$ cat src/rtl/fwd_hazard_unit.sv
// rtl/fwd_hazard_unit.sv - EX operand forwarding selects plus load-use / taken-branch hazard control
// Keeps a shadow of destination-register state for the instructions in EX and MEM.
module fwd_hazard_unit #(
  parameter int REG_W = 5
) (
  input  logic             clk,
  input  logic             rst,
  input  logic             id_valid,
  input  logic [REG_W-1:0] id_rs1,
  input  logic [REG_W-1:0] id_rs2,
  input  logic             id_use_rs1,
  input  logic             id_use_rs2,
  input  logic [REG_W-1:0] id_rd,
  input  logic             id_reg_write,
  input  logic             id_mem_read,
  input  logic             ex_branch_taken,
  output logic [1:0]       forward_a,
  output logic [1:0]       forward_b,
  output logic             stall_if,
  output logic             stall_id,
  output logic             flush_id,
  output logic             bubble_ex
);

  // WB needs no shadow: the write-first register file already covers that distance.
  logic             ex_valid, ex_we, ex_mr;
  logic [REG_W-1:0] ex_rd;
  logic             mem_valid, mem_we;
  logic [REG_W-1:0] mem_rd;

  logic       lu;
  logic       insert_bubble;
  logic       ex_fwd_ok, mem_fwd_ok;
  logic [1:0] fa_next, fb_next;

  always_comb begin
    lu = ex_valid & ex_mr & (ex_rd != '0) & id_valid &
         ((id_use_rs1 & (id_rs1 == ex_rd)) | (id_use_rs2 & (id_rs2 == ex_rd)));
  end

  assign flush_id  = ~rst & ex_branch_taken;
  assign bubble_ex = ~rst & (ex_branch_taken | lu);
  assign stall_if  = ~rst & lu & ~ex_branch_taken;
  assign stall_id  = stall_if;

  assign insert_bubble = ex_branch_taken | lu | ~id_valid;

  // A load in EX cannot supply its data yet; its consumer is caught by the load-use stall.
  assign ex_fwd_ok  = ex_valid & ex_we & ~ex_mr & (ex_rd != '0);
  assign mem_fwd_ok = mem_valid & mem_we & (mem_rd != '0);

  always_comb begin
    fa_next = 2'b00;
    fb_next = 2'b00;
    if (!insert_bubble) begin
      if (id_use_rs1) begin
        if (ex_fwd_ok && (ex_rd == id_rs1))        fa_next = 2'b10;
        else if (mem_fwd_ok && (mem_rd == id_rs1)) fa_next = 2'b01;
      end
      if (id_use_rs2) begin
        if (ex_fwd_ok && (ex_rd == id_rs2))        fb_next = 2'b10;
        else if (mem_fwd_ok && (mem_rd == id_rs2)) fb_next = 2'b01;
      end
    end
  end

  always_ff @(posedge clk) begin
    if (rst) begin
      ex_valid  <= 1'b0;
      ex_we     <= 1'b0;
      ex_mr     <= 1'b0;
      ex_rd     <= '0;
      mem_valid <= 1'b0;
      mem_we    <= 1'b0;
      mem_rd    <= '0;
      forward_a <= 2'b00;
      forward_b <= 2'b00;
    end else begin
      mem_valid <= ex_valid;
      mem_we    <= ex_we;
      mem_rd    <= ex_rd;
      if (insert_bubble) begin
        ex_valid <= 1'b0;
        ex_we    <= 1'b0;
        ex_mr    <= 1'b0;
        ex_rd    <= '0;
      end else begin
        ex_valid <= 1'b1;
        ex_we    <= id_reg_write;
        ex_mr    <= id_mem_read;
        ex_rd    <= id_rd;
      end
      forward_a <= fa_next;
      forward_b <= fb_next;
    end
  end

endmodule

$ cat config.mk
export PLATFORM = ihp-sg13g2
export DESIGN_NAME = fwd_hazard_unit
export DESIGN_NICKNAME = d
export VERILOG_FILES = /design/src/rtl/fwd_hazard_unit.sv
export SDC_FILE = /design/constraint.sdc
export NUM_CORES = 1
export LEC_CHECK = 0
export BUFFER_PORTS_ARGS = -buffer_cell sg13g2_buf_4
export CAP_MARGIN = 20
export CELL_PAD_IN_SITES_DETAIL_PLACEMENT = 2
export CELL_PAD_IN_SITES_GLOBAL_PLACEMENT = 2
export CORE_ASPECT_RATIO = 0.9
export CORE_UTILIZATION = 36
export CTS_CLUSTER_SIZE = 7
export DETAILED_ROUTE_END_ITERATION = 8
export PLACE_DENSITY_LB_ADDON = 0.1
export REMOVE_ABC_BUFFERS = 1
export SETUP_SLACK_MARGIN = 0.2
export SYNTH_ARGS = -nofsm -noshare
export SYNTH_HDL_FRONTEND = slang
export SYNTH_SLANG_ARGS = --single-unit
$ cat constraint.sdc
create_clock -name clk -period 2.8 [get_ports clk]
set_input_delay 0.14 -clock clk [delete_from_list [all_inputs] [get_ports clk]]
set_output_delay 0.14 -clock clk [all_outputs]
set_load 0.005 [all_outputs]
After elaboration in Yosys (flattened, before gate mapping)
Cells that the tools add are included.
W data, S select, Z words.
{"block": "op_classes", "magnitude_cmp": 0, "n_reduce_logical": 11, "n_eq_ne": 6, "bitwise_logic": 24, "n_addsub": 0, "n_mul": 0, "div_mod_pow": 0, "mux": 5, "shifts": 0}
{"cell": "$eq A5 B5 Y1", "n": 6}
{"cell": "$and A1 B1 Y1", "n": 15}
{"cell": "$reduce_bool A5 Y1", "n": 2}
{"cell": "$reduce_or A4 Y1", "n": 2}
{"cell": "$not A1 Y1", "n": 6}
{"cell": "$reduce_or A3 Y1", "n": 2}
{"cell": "$logic_and A1 B1 Y1", "n": 4}
{"cell": "$mux W2", "n": 2}
{"cell": "$mux W1", "n": 3}
{"cell": "$or A1 B1 Y1", "n": 3}
{"cell": "$reduce_or A2 Y1", "n": 1}
{"block": "word_totals", "inputBits": 23, "romBits": 0, "latch_bits": 0, "mem_bits_rw": 0, "wordCells": 57, "register_bits": 19, "mem_count": 0}

Depth between registers and ports, before layout
Gate-level depths: netlist of run 1.
{"block": "depth", "depth_word": 7, "depth_mapped": 6, "ltp_nobuf": 5}

Worst setup path after synthesis of run 1
OpenSTA, ideal clock, no wires.
{"block": "synth_path", "kind": "reg-to-reg", "from": "register ex_rd[2]", "to": "register forward_a[0]", "stages_incl_launch_ff": 7, "t_arrival_ps": 883, "slack_ps": 1798, "cell_sequence": "dfrbpq_1 > xor2_1 > nor3_2 > a22oi_1 > o21ai_1 > buf_8 > nor3_1"}
{"block": "synth_between", "elab_chain_len": 7, "word_cells_on_any_way": 15, "classes_between": "eq/ne (3); bitwise (9); reduce/logical (3)"}
{"item": "from (decl)", "line": "27", "source": "logic [REG_W-1:0] ex_rd;"}
{"item": "from (signal assigned)", "line": "91", "source": "ex_rd <= id_rd;"}
{"item": "$eq A5 B5 Y1 (tied with other cells)", "line": "38, 57"}
{"item": "$and A1 B1 Y1 (on tied branches)", "line": "38, 37"}
{"item": "$or A1 B1 Y1 or $and A1 B1 Y1 (tied branches)", "line": "38, 37"}
{"item": "$and A1 B1 Y1", "line": "37", "source": "lu = ex_valid & ex_mr & (ex_rd != '0) & id_valid &"}
{"item": "$or A1 B1 Y1 (2 in series)", "line": "46", "source": "assign insert_bubble = ex_branch_taken | lu | ~id_valid;"}
{"item": "$reduce_or A4 Y1 (no source line) *"}
{"item": "to (signal assigned)", "line": "93", "source": "forward_a <= fa_next;"}
{"item": "to (decl)", "line": "17", "source": "output logic [1:0] forward_a,"}
Mark *: on every way between the ends. The rest lies on a longest branch, timed or not.
A chain may end at the register's enable or synchronous reset.

Worst setup path after layout of run 1
{"block": "layout_path", "from": "register ex_rd[2]", "to": "output stall_if"}
{"block": "layout_between", "elab_chain_len": 6, "word_cells_on_any_way": 11, "classes_between": "eq/ne (2); bitwise (8); reduce/logical (1)"}
{"item": "$eq A5 B5 Y1 or $reduce_bool A5 Y1 (tied branches)", "line": "38, 37"}
{"item": "$and A1 B1 Y1 (on tied branches)", "line": "38, 37"}
{"item": "$or A1 B1 Y1 or $and A1 B1 Y1 (tied branches)", "line": "38, 37"}
{"item": "$and A1 B1 Y1 *", "line": "37"}
{"item": "$and A1 B1 Y1 * (2 in series)", "line": "43", "source": "assign stall_if = ~rst & lu & ~ex_branch_taken;"}
{"item": "to (decl)", "line": "19", "source": "output logic stall_if,"}
Marked as above.

==> results of run 1 <==
per-stage QoR:
step	setup WS [ps]	power, mW	util, %	hold slack, ps	instance area, sq um
floorplan	1700	0.400	-	193	1870
global placement	1540	0.427	49.1	277	2320
detailed placement	1500	0.429	49.1	280	2320
CTS	1450	0.554	50.8	92.4	2400
global route	1330	0.571	50.8	89.9	2400
finish	1480	0.549	50.8	100	2400
kinds of logic (layout without fill, tap and decap cells):
group / Yosys count / count (layout) / synth area share [%]
xor+xnor: 20 / 20 / 16.3
compound gates: 5 / 5 / 2.65
other cells: 1 / 19 / 0.409
flops: 19 / 19 / 52.4
buf+inv: 16 / 51 / 6.13
simple gates: 40 / 40 / 22.1
sequential cells by signal, indices dropped and copies added (netlist names):
signal and flops:
mem_valid 1, ex_mr 1, ex_rd 5, mem_rd 5, ex_valid 1, forward_b 2, ex_we 1, forward_a 2
mem_we 1
synthesized netlist by cell type, drive strengths merged:
cell type,n
dfrbpq,19
xor2,16
inv,13
nor2,11
nor3,8
nor2b,6
nor4,4
xnor2,4
buf,3
nand4,3
o21ai,3
and2,2
nand3,2
a21oi,1
a22oi,1
and3,1
nand2,1
nand3b,1
or4,1
tiehi,1
critical path, delay by kind of cell, from the launching register on:
family,cells,cell delay [ps]
simple gates,2,350
flops,1,220
buf+inv,1,160
xor+xnor,1,130
compound gates,1,130
worst min path at each step:
stage | to | start | depth (start not counted) | slack, ps
final | ex_rd[3] | id_rd[3] | 3 | 100
after CTS | ex_rd[2] | id_rd[2] | 3 | 90
after global placement | mem_we | ex_we | 1 | 280
after global routing | ex_rd[3] | id_rd[3] | 3 | 90
after floorplan | mem_rd[0] | rst | 1 | 190
after detailed placement | mem_we | ex_we | 1 | 280
metal layers:
metal   vias up  wire, um  part of all wire (%)  GRT usage, %
Metal3       10      1470                    39          7.41
Metal4        0       101                   2.7             0
Metal2      335      2170                    58          14.3
Metal5        -         0                     0             0
Metal1      429         -                     -             -
final cells by class:
cell class / instances / area, sq um / share of cell area (%)
Sequential cell: 19 / 931 / 38.8
Timing Repair Buffer: 32 / 450 / 18.8
Clock buffer: 5 / 72.6 / 3.03
Inverter: 13 / 70.8 / 2.95
Tie cell: 19 / 138 / 5.75
Multi-Input combinational cell: 65 / 729 / 30.4
Clock inverter: 1 / 5.44 / 0.227
report_power, final:
group          switching (mW)  internal (mW)
Sequential            0.00291          0.372
Clock                  0.0573         0.0665
Combinational          0.0221         0.0275
==> results.txt, run 1 <==
FMAX -> 0.756 GHz
slowest CP cell -> dfrbpq_1
CTS max path bufs -> 2
area leader, netlist -> dfrbpq_1
Root Buffer Master -> buf_4
first-pass GRT wire length -> 6.07 mm
FILL cells -> 307
Setup crit start kind -> register
Setup Fix Bufs, Post-CTS -> 0
YS warnings -> 1
antenna violations before repair -> 0
H-tree level count -> 2
antenna cells -> 0
die width -> 109 um
Pwr Density -> 229 nW/um^2
register area share after synthesis -> 52.4%
post-route ant nets -> 0
post_cts resized -> 0
clock slew at reported path FFs -> 40 ps
max cap viols -> 0
status -> complete, no violations
initial cell density of the core -> 37.6%
wire per inst -> 24.2 um
clock latency at the later pin of the worst-skew pair -> 190 ps
routability cong. -> 0.482
Die Y-Extent -> 102 um
CP cell instances -> xor2_1 > nor3_1 > a22oi_1 > nor4_1 > buf_4
FP Rows -> 17
Tapcell Cnt -> 0
Crit. Startpoint -> ex_rd[2]
clock sinks -> 19
Vias/cell -> 5.03
Residual DRC -> 0
synthesized area per cell -> 17.6 sq um
Detailed Place HPWL -> 3.28 mm
GRT overflow -> 0
Final Hold Viols -> 0
pins over their fanout limit -> 0
Yosys reg bits -> 19
TritonRoute pass-1 iters -> 4
CTS tree -> done
final-report setup violation count -> 0
Synth top area share -> 52.4%
Critical Path Sink Type -> output port
largest net degree at the start of global routing -> 9
area delta synth->final -> 34.9%
worst vdd ir -> 2.81 mV
Mapped Cells -> 101
Total Routed Length -> 3.73 mm
RSZ-0062 raised after global routing -> false
final worst path period share -> 47.2%
Least-Margin Pin Slew -> 292 ps
worst r2r dst -> ex_mr
layout cell share with drive strength beyond 1 -> 24.7%
critical path arrival -> 1180 ps
Final nets -> 178
Cell Area, Synth -> 1780 sq um
DIE AREA -> 11100 sq um
Core Region -> 4720 sq um
Leak -> 153 nW
reg2reg setup slack -> 1500 ps
Crit Path Class -> register to output port
total track usage -> 5.18%
crit path max fanout -> 4
ranking of synthesized cells by area -> dfrbpq_1 (52%), xor2_1 (13%), nor2_1 (4.5%), inv_1 (4.0%), xnor2_1 (3.3%)
Final TNS setup -> 0 ps
port bufs -> 30
vias in the first global route -> 886
worst setup path endpoint -> stall_if
Netlist cell types -> 23
via count -> 774
Clock Skews -> 3.43 ps
CP max stage delay -> 220 ps
crit path time final -> 1320 ps
io pins -> 31
worst path required time -> 2660 ps
Cells after DPL -> 148
Pins Over Slew Limit -> 0
most frequent cells in the layout -> buf_4 (35), dfrbpq_1 (19), tiehi (19)
DRT iter0 DRCs -> 48
FF-to-FF Start -> ex_rd[2]
r2r worst-path depth -> 6
CTS Buf Count -> 5
fin cells -> 154
commonest non-fill, non-tap cell in the layout -> buf_4
Worst slew margin -> 88.4%
cts hold-fix bufs -> 0
Worst Hold Class -> primary input to register
Power figures use the tool's default switching activity.
==> run 2, diff against run 1 <==
--- a/config.mk
+++ b/config.mk
@@ -5,12 +5,13 @@
 export SDC_FILE = /design/constraint.sdc
 export NUM_CORES = 1
 export LEC_CHECK = 0
+export ABC_AREA = 1
 export BUFFER_PORTS_ARGS = -buffer_cell sg13g2_buf_4
 export CAP_MARGIN = 20
 export CELL_PAD_IN_SITES_DETAIL_PLACEMENT = 2
 export CELL_PAD_IN_SITES_GLOBAL_PLACEMENT = 2
 export CORE_ASPECT_RATIO = 0.9
-export CORE_UTILIZATION = 36
+export CORE_UTILIZATION = 33
 export CTS_CLUSTER_SIZE = 7
 export DETAILED_ROUTE_END_ITERATION = 8
 export PLACE_DENSITY_LB_ADDON = 0.1
==> constraint.sdc (replaced) <==
create_clock -name clk -period 1.3 [get_ports clk]
set_input_delay 0.065 -clock clk [delete_from_list [all_inputs] [get_ports clk]]
set_output_delay 0.065 -clock clk [all_outputs]
set_load 0.005 [all_outputs]
==> run 2 against run 1 <==
  * Critical path depth rose by 6
  * Via count rose by 9.8%
  * Cell count rose by 12%
  * Synthesized area rose by 0.51%
  * Non-clock buffer count rose by 8
  * Utilization fell by 2.4 points
  * Die area rose by 6.4%
  * Routed wire length rose by 12%
  * Sequential share of layout area fell by 1.7 points
  * Count of clock-buffer cells in the layout did not move
  * Sequential cell count did not move
  * Worst hold slack got worse by 76 ps
  * Largest power group unchanged
  * Highest routed layer unchanged
==> results.txt, run 2 <==
status -> complete, no violations
Residual DRC -> 0 (unchanged)
commonest non-fill, non-tap cell in the layout -> buf_4
worst path required time -> 1370 ps (-1290 ps)
most frequent cell after synthesis -> dfrbpq_1
FP Rows -> 18 (+1)
Least-Margin Pin Slew -> 134 ps (-158 ps)
CTS max path bufs -> 2 (unchanged)
via count -> 850 (+9.8%)
final hold slack -> 24.5 ps (-75.7 ps)
Detailed Place HPWL -> 3.29 mm (+0.42%)
switching pwr -> 186 uW (+130%)
final worst path period share -> 91.4%
internal power -> 1.02 mW (+120%)
io pins -> 31 (unchanged)
clock sinks -> 19 (unchanged)
wire per inst -> 24.2 um (-0.35%)
area leader, netlist -> dfrbpq_1
Root Buffer Master -> buf_4
port bufs -> 30 (unchanged)
crit path max fanout -> 4 (unchanged)
pre-CTS WS -> 262 ps (-1230 ps)
Final Hold Viols -> 0 (unchanged)
TritonRoute pass-1 iters -> 4 (unchanged)
Die Y-Extent -> 105 um (+3.1%)
clock latency at the later pin of the worst-skew pair -> 190 ps (about the same)
antenna violations before repair -> 0 (unchanged)
max cap viols -> 0 (unchanged)
power share of the clock group -> 22.8% (+0.2 points)
Synth top area share -> 52.1% (-0.27 points)
routability cong. -> 0.464 (-3.8%)
synthesized area per cell -> 16.1 sq um (-8.5%)
RSZ-0062 raised after global routing -> true
die width -> 113 um (+3.2%)
crit path time final -> 1190 ps
critical path arrival -> 1260 ps (+80 ps)
Pwr Density -> 475 nW/um^2 (+110%)
Leak -> 176 nW (+14%)
Vias/cell -> 4.91 (-2.2%)
Mapped Cells -> 111 (+9.9%)
FMAX -> 0.842 GHz
Setup crit start kind -> register
Switching Fraction -> 15.5% (+0.50 points)
clock slew at reported path FFs -> 40 ps (about the same)
post-route ant nets -> 0 (unchanged)
most frequent cells in the layout -> buf_4 (35), tiehi (19), nor2_1 (14), dfrbpq_1 (14), nor2b_1 (12)
H-tree level count -> 2 (unchanged)
CTS Buf Count -> 5 (unchanged)
Clock Skews -> 3.56 ps (+0.122 ps)
pins over their fanout limit -> 0 (unchanged)
Critical Path Sink Type -> register
worst vdd ir -> 4.27 mV (+52%)
Worst Hold Class -> primary input to register
Netlist cell types -> 20 (-13%)
Top FF cell, synth -> dfrbpq_1
DIE AREA -> 11800 sq um (+6.4%)
Final nets -> 197 (+11%)
Regs by FF count -> ex_rd x5, mem_rd x5
Tapcell Cnt -> 0 (unchanged)
Yosys reg bits -> 19 (unchanged)
Flop pwr share -> 67.4% (-1.0 points)
Worst slew margin -> 94.7% (+6.3 points)
Pins Over Slew Limit -> 0 (unchanged)
final-report setup violation count -> 0 (unchanged)
Total Routed Length -> 4.18 mm (+12%)
CTS tree -> done
largest net degree at the start of global routing -> 9 (unchanged)
total track usage -> 5.34% (+0.16 points)
cts hold-fix bufs -> 0 (unchanged)
layout cell share with drive strength beyond 1 -> 30.1% (+5.4 points)
area delta synth->final -> 41.7%
initial cell density of the core -> 34.2% (-3.5 points)
Cell Area, Synth -> 1790 sq um (+0.51%)
Logic pwr share -> 9.9% (+0.9 points)
ranking of synthesized cells by area -> dfrbpq_1 (52%), xnor2_1 (8.9%), nor2b_1 (7.1%), nor2_1 (6.9%), xor2_1 (4.9%)
antenna cells -> 0 (unchanged)
YS warnings -> 1 (unchanged)
GRT overflow -> 0 (unchanged)
first-pass GRT wire length -> 6.57 mm (+8.2%)
Core Region -> 5230 sq um (+11%)
register area share after synthesis -> 52.1% (-0.27 points)
vias in the first global route -> 970 (+9.5%)
PnR worst setup slack -> 112 ps (-1360 ps)
DRT iter0 DRCs -> 21 (-56%)
Crit Path Class -> register to register
Post-synth top cells -> dfrbpq_1 (19), nor2_1 (17), nor2b_1 (14), xnor2_1 (11), nand2_1 (10)
==> run 2: cell types whose count changed in the layout (fill, tap and decap cells not counted), sizes merged, moves of 5 or more <==
cell   delta
buf       +8
nand2    +11
nand3     +5
nor2      +6
nor2b     +8
xnor2     +7
xor2     -10
==> run 2: worst max-delay path: stages, from the launching register on <==
cell and delay (ps):
dfrbpq_2 210, xnor2_1 100, nand2_1 100, nor2b_2 70
nand3_1 100, nand2_1 80, nand2_2 90, buf_1 90
buf_1 70, buf_2 80, nand3_1 50, nor2b_1 40
==> run 2: what timing repair did <==
action                     in CTS  in global routing
pin swaps                       1                  6
gates cloned                    0                  0
setup buffers                   6                  3
hold endpoints to repair        0                  0
setup endpoints to repair       3                 15
resized for setup              10                  4
==> run 2: kinds of logic after synthesis <==
group	Yosys count	share of synthesized area (%)
flops	19	52.1
buf+inv	11	3.76
other cells	1	0.407
xor+xnor	17	13.8
simple gates	60	28.4
compound gates	3	1.52
==> run 2: per-layer routing <==
metal	up-vias	part of all wire [%]	GRT usage, %	routed length [um]
Metal1	466	-	-	-
Metal3	4	40	7.81	1680
Metal2	380	59	14.4	2480
Metal4	0	0.62	0	26
Metal5	-	0	0	0
==> run 2: final timing paths <==
check                              start           end  slack, ps  depth (start not counted)
worst max-delay path            ex_rd[0]  forward_a[1]        110                         11
worst max register to register  ex_rd[0]  forward_a[1]        110                         11
worst min register to register     ex_we        mem_we        290                          2
worst min-delay path            id_rd[4]      ex_rd[4]         20                          2
==> run 2: layout make-up <==
type | instances | area [sq um]
tie | 19 | 138
clock inverter | 1 | 5.44
inverter | 9 | 52.6
sequential | 19 | 940
fill | 360 | 2700
timing repair buffer | 40 | 510
clock buffer | 5 | 72.6
multi-input combinational | 80 | 811
==> run 2: power groups by stage <==
stage          sequential [mW]  combinational [mW]  clock, mW
2_1_floorplan            0.815              0.0478          0
3_3_place_gp             0.816               0.104          0
3_5_place_dp             0.816               0.106          0
4_1_cts                  0.809               0.112      0.287
5_1_grt                  0.809               0.132      0.313
6_report                 0.809               0.119      0.274
==> run 2: stage by stage <==
| step | util, % | cells | TNS [ps] | area (sq um) | power, mW |
|---|---|---|---|---|---|
| CTS | 47.7 | 170 | 0 | 2490 | 1.21 |
| finish | 48.4 | 173 | 0 | 2530 | 1.20 |
| floorplan | - | 127 | 0 | 1900 | 0.863 |
| detailed placement | 44.8 | 158 | 0 | 2340 | 0.923 |
| global placement | 44.8 | 158 | 0 | 2340 | 0.920 |
| global route | 48.4 | 173 | -3.55 | 2530 | 1.25 |
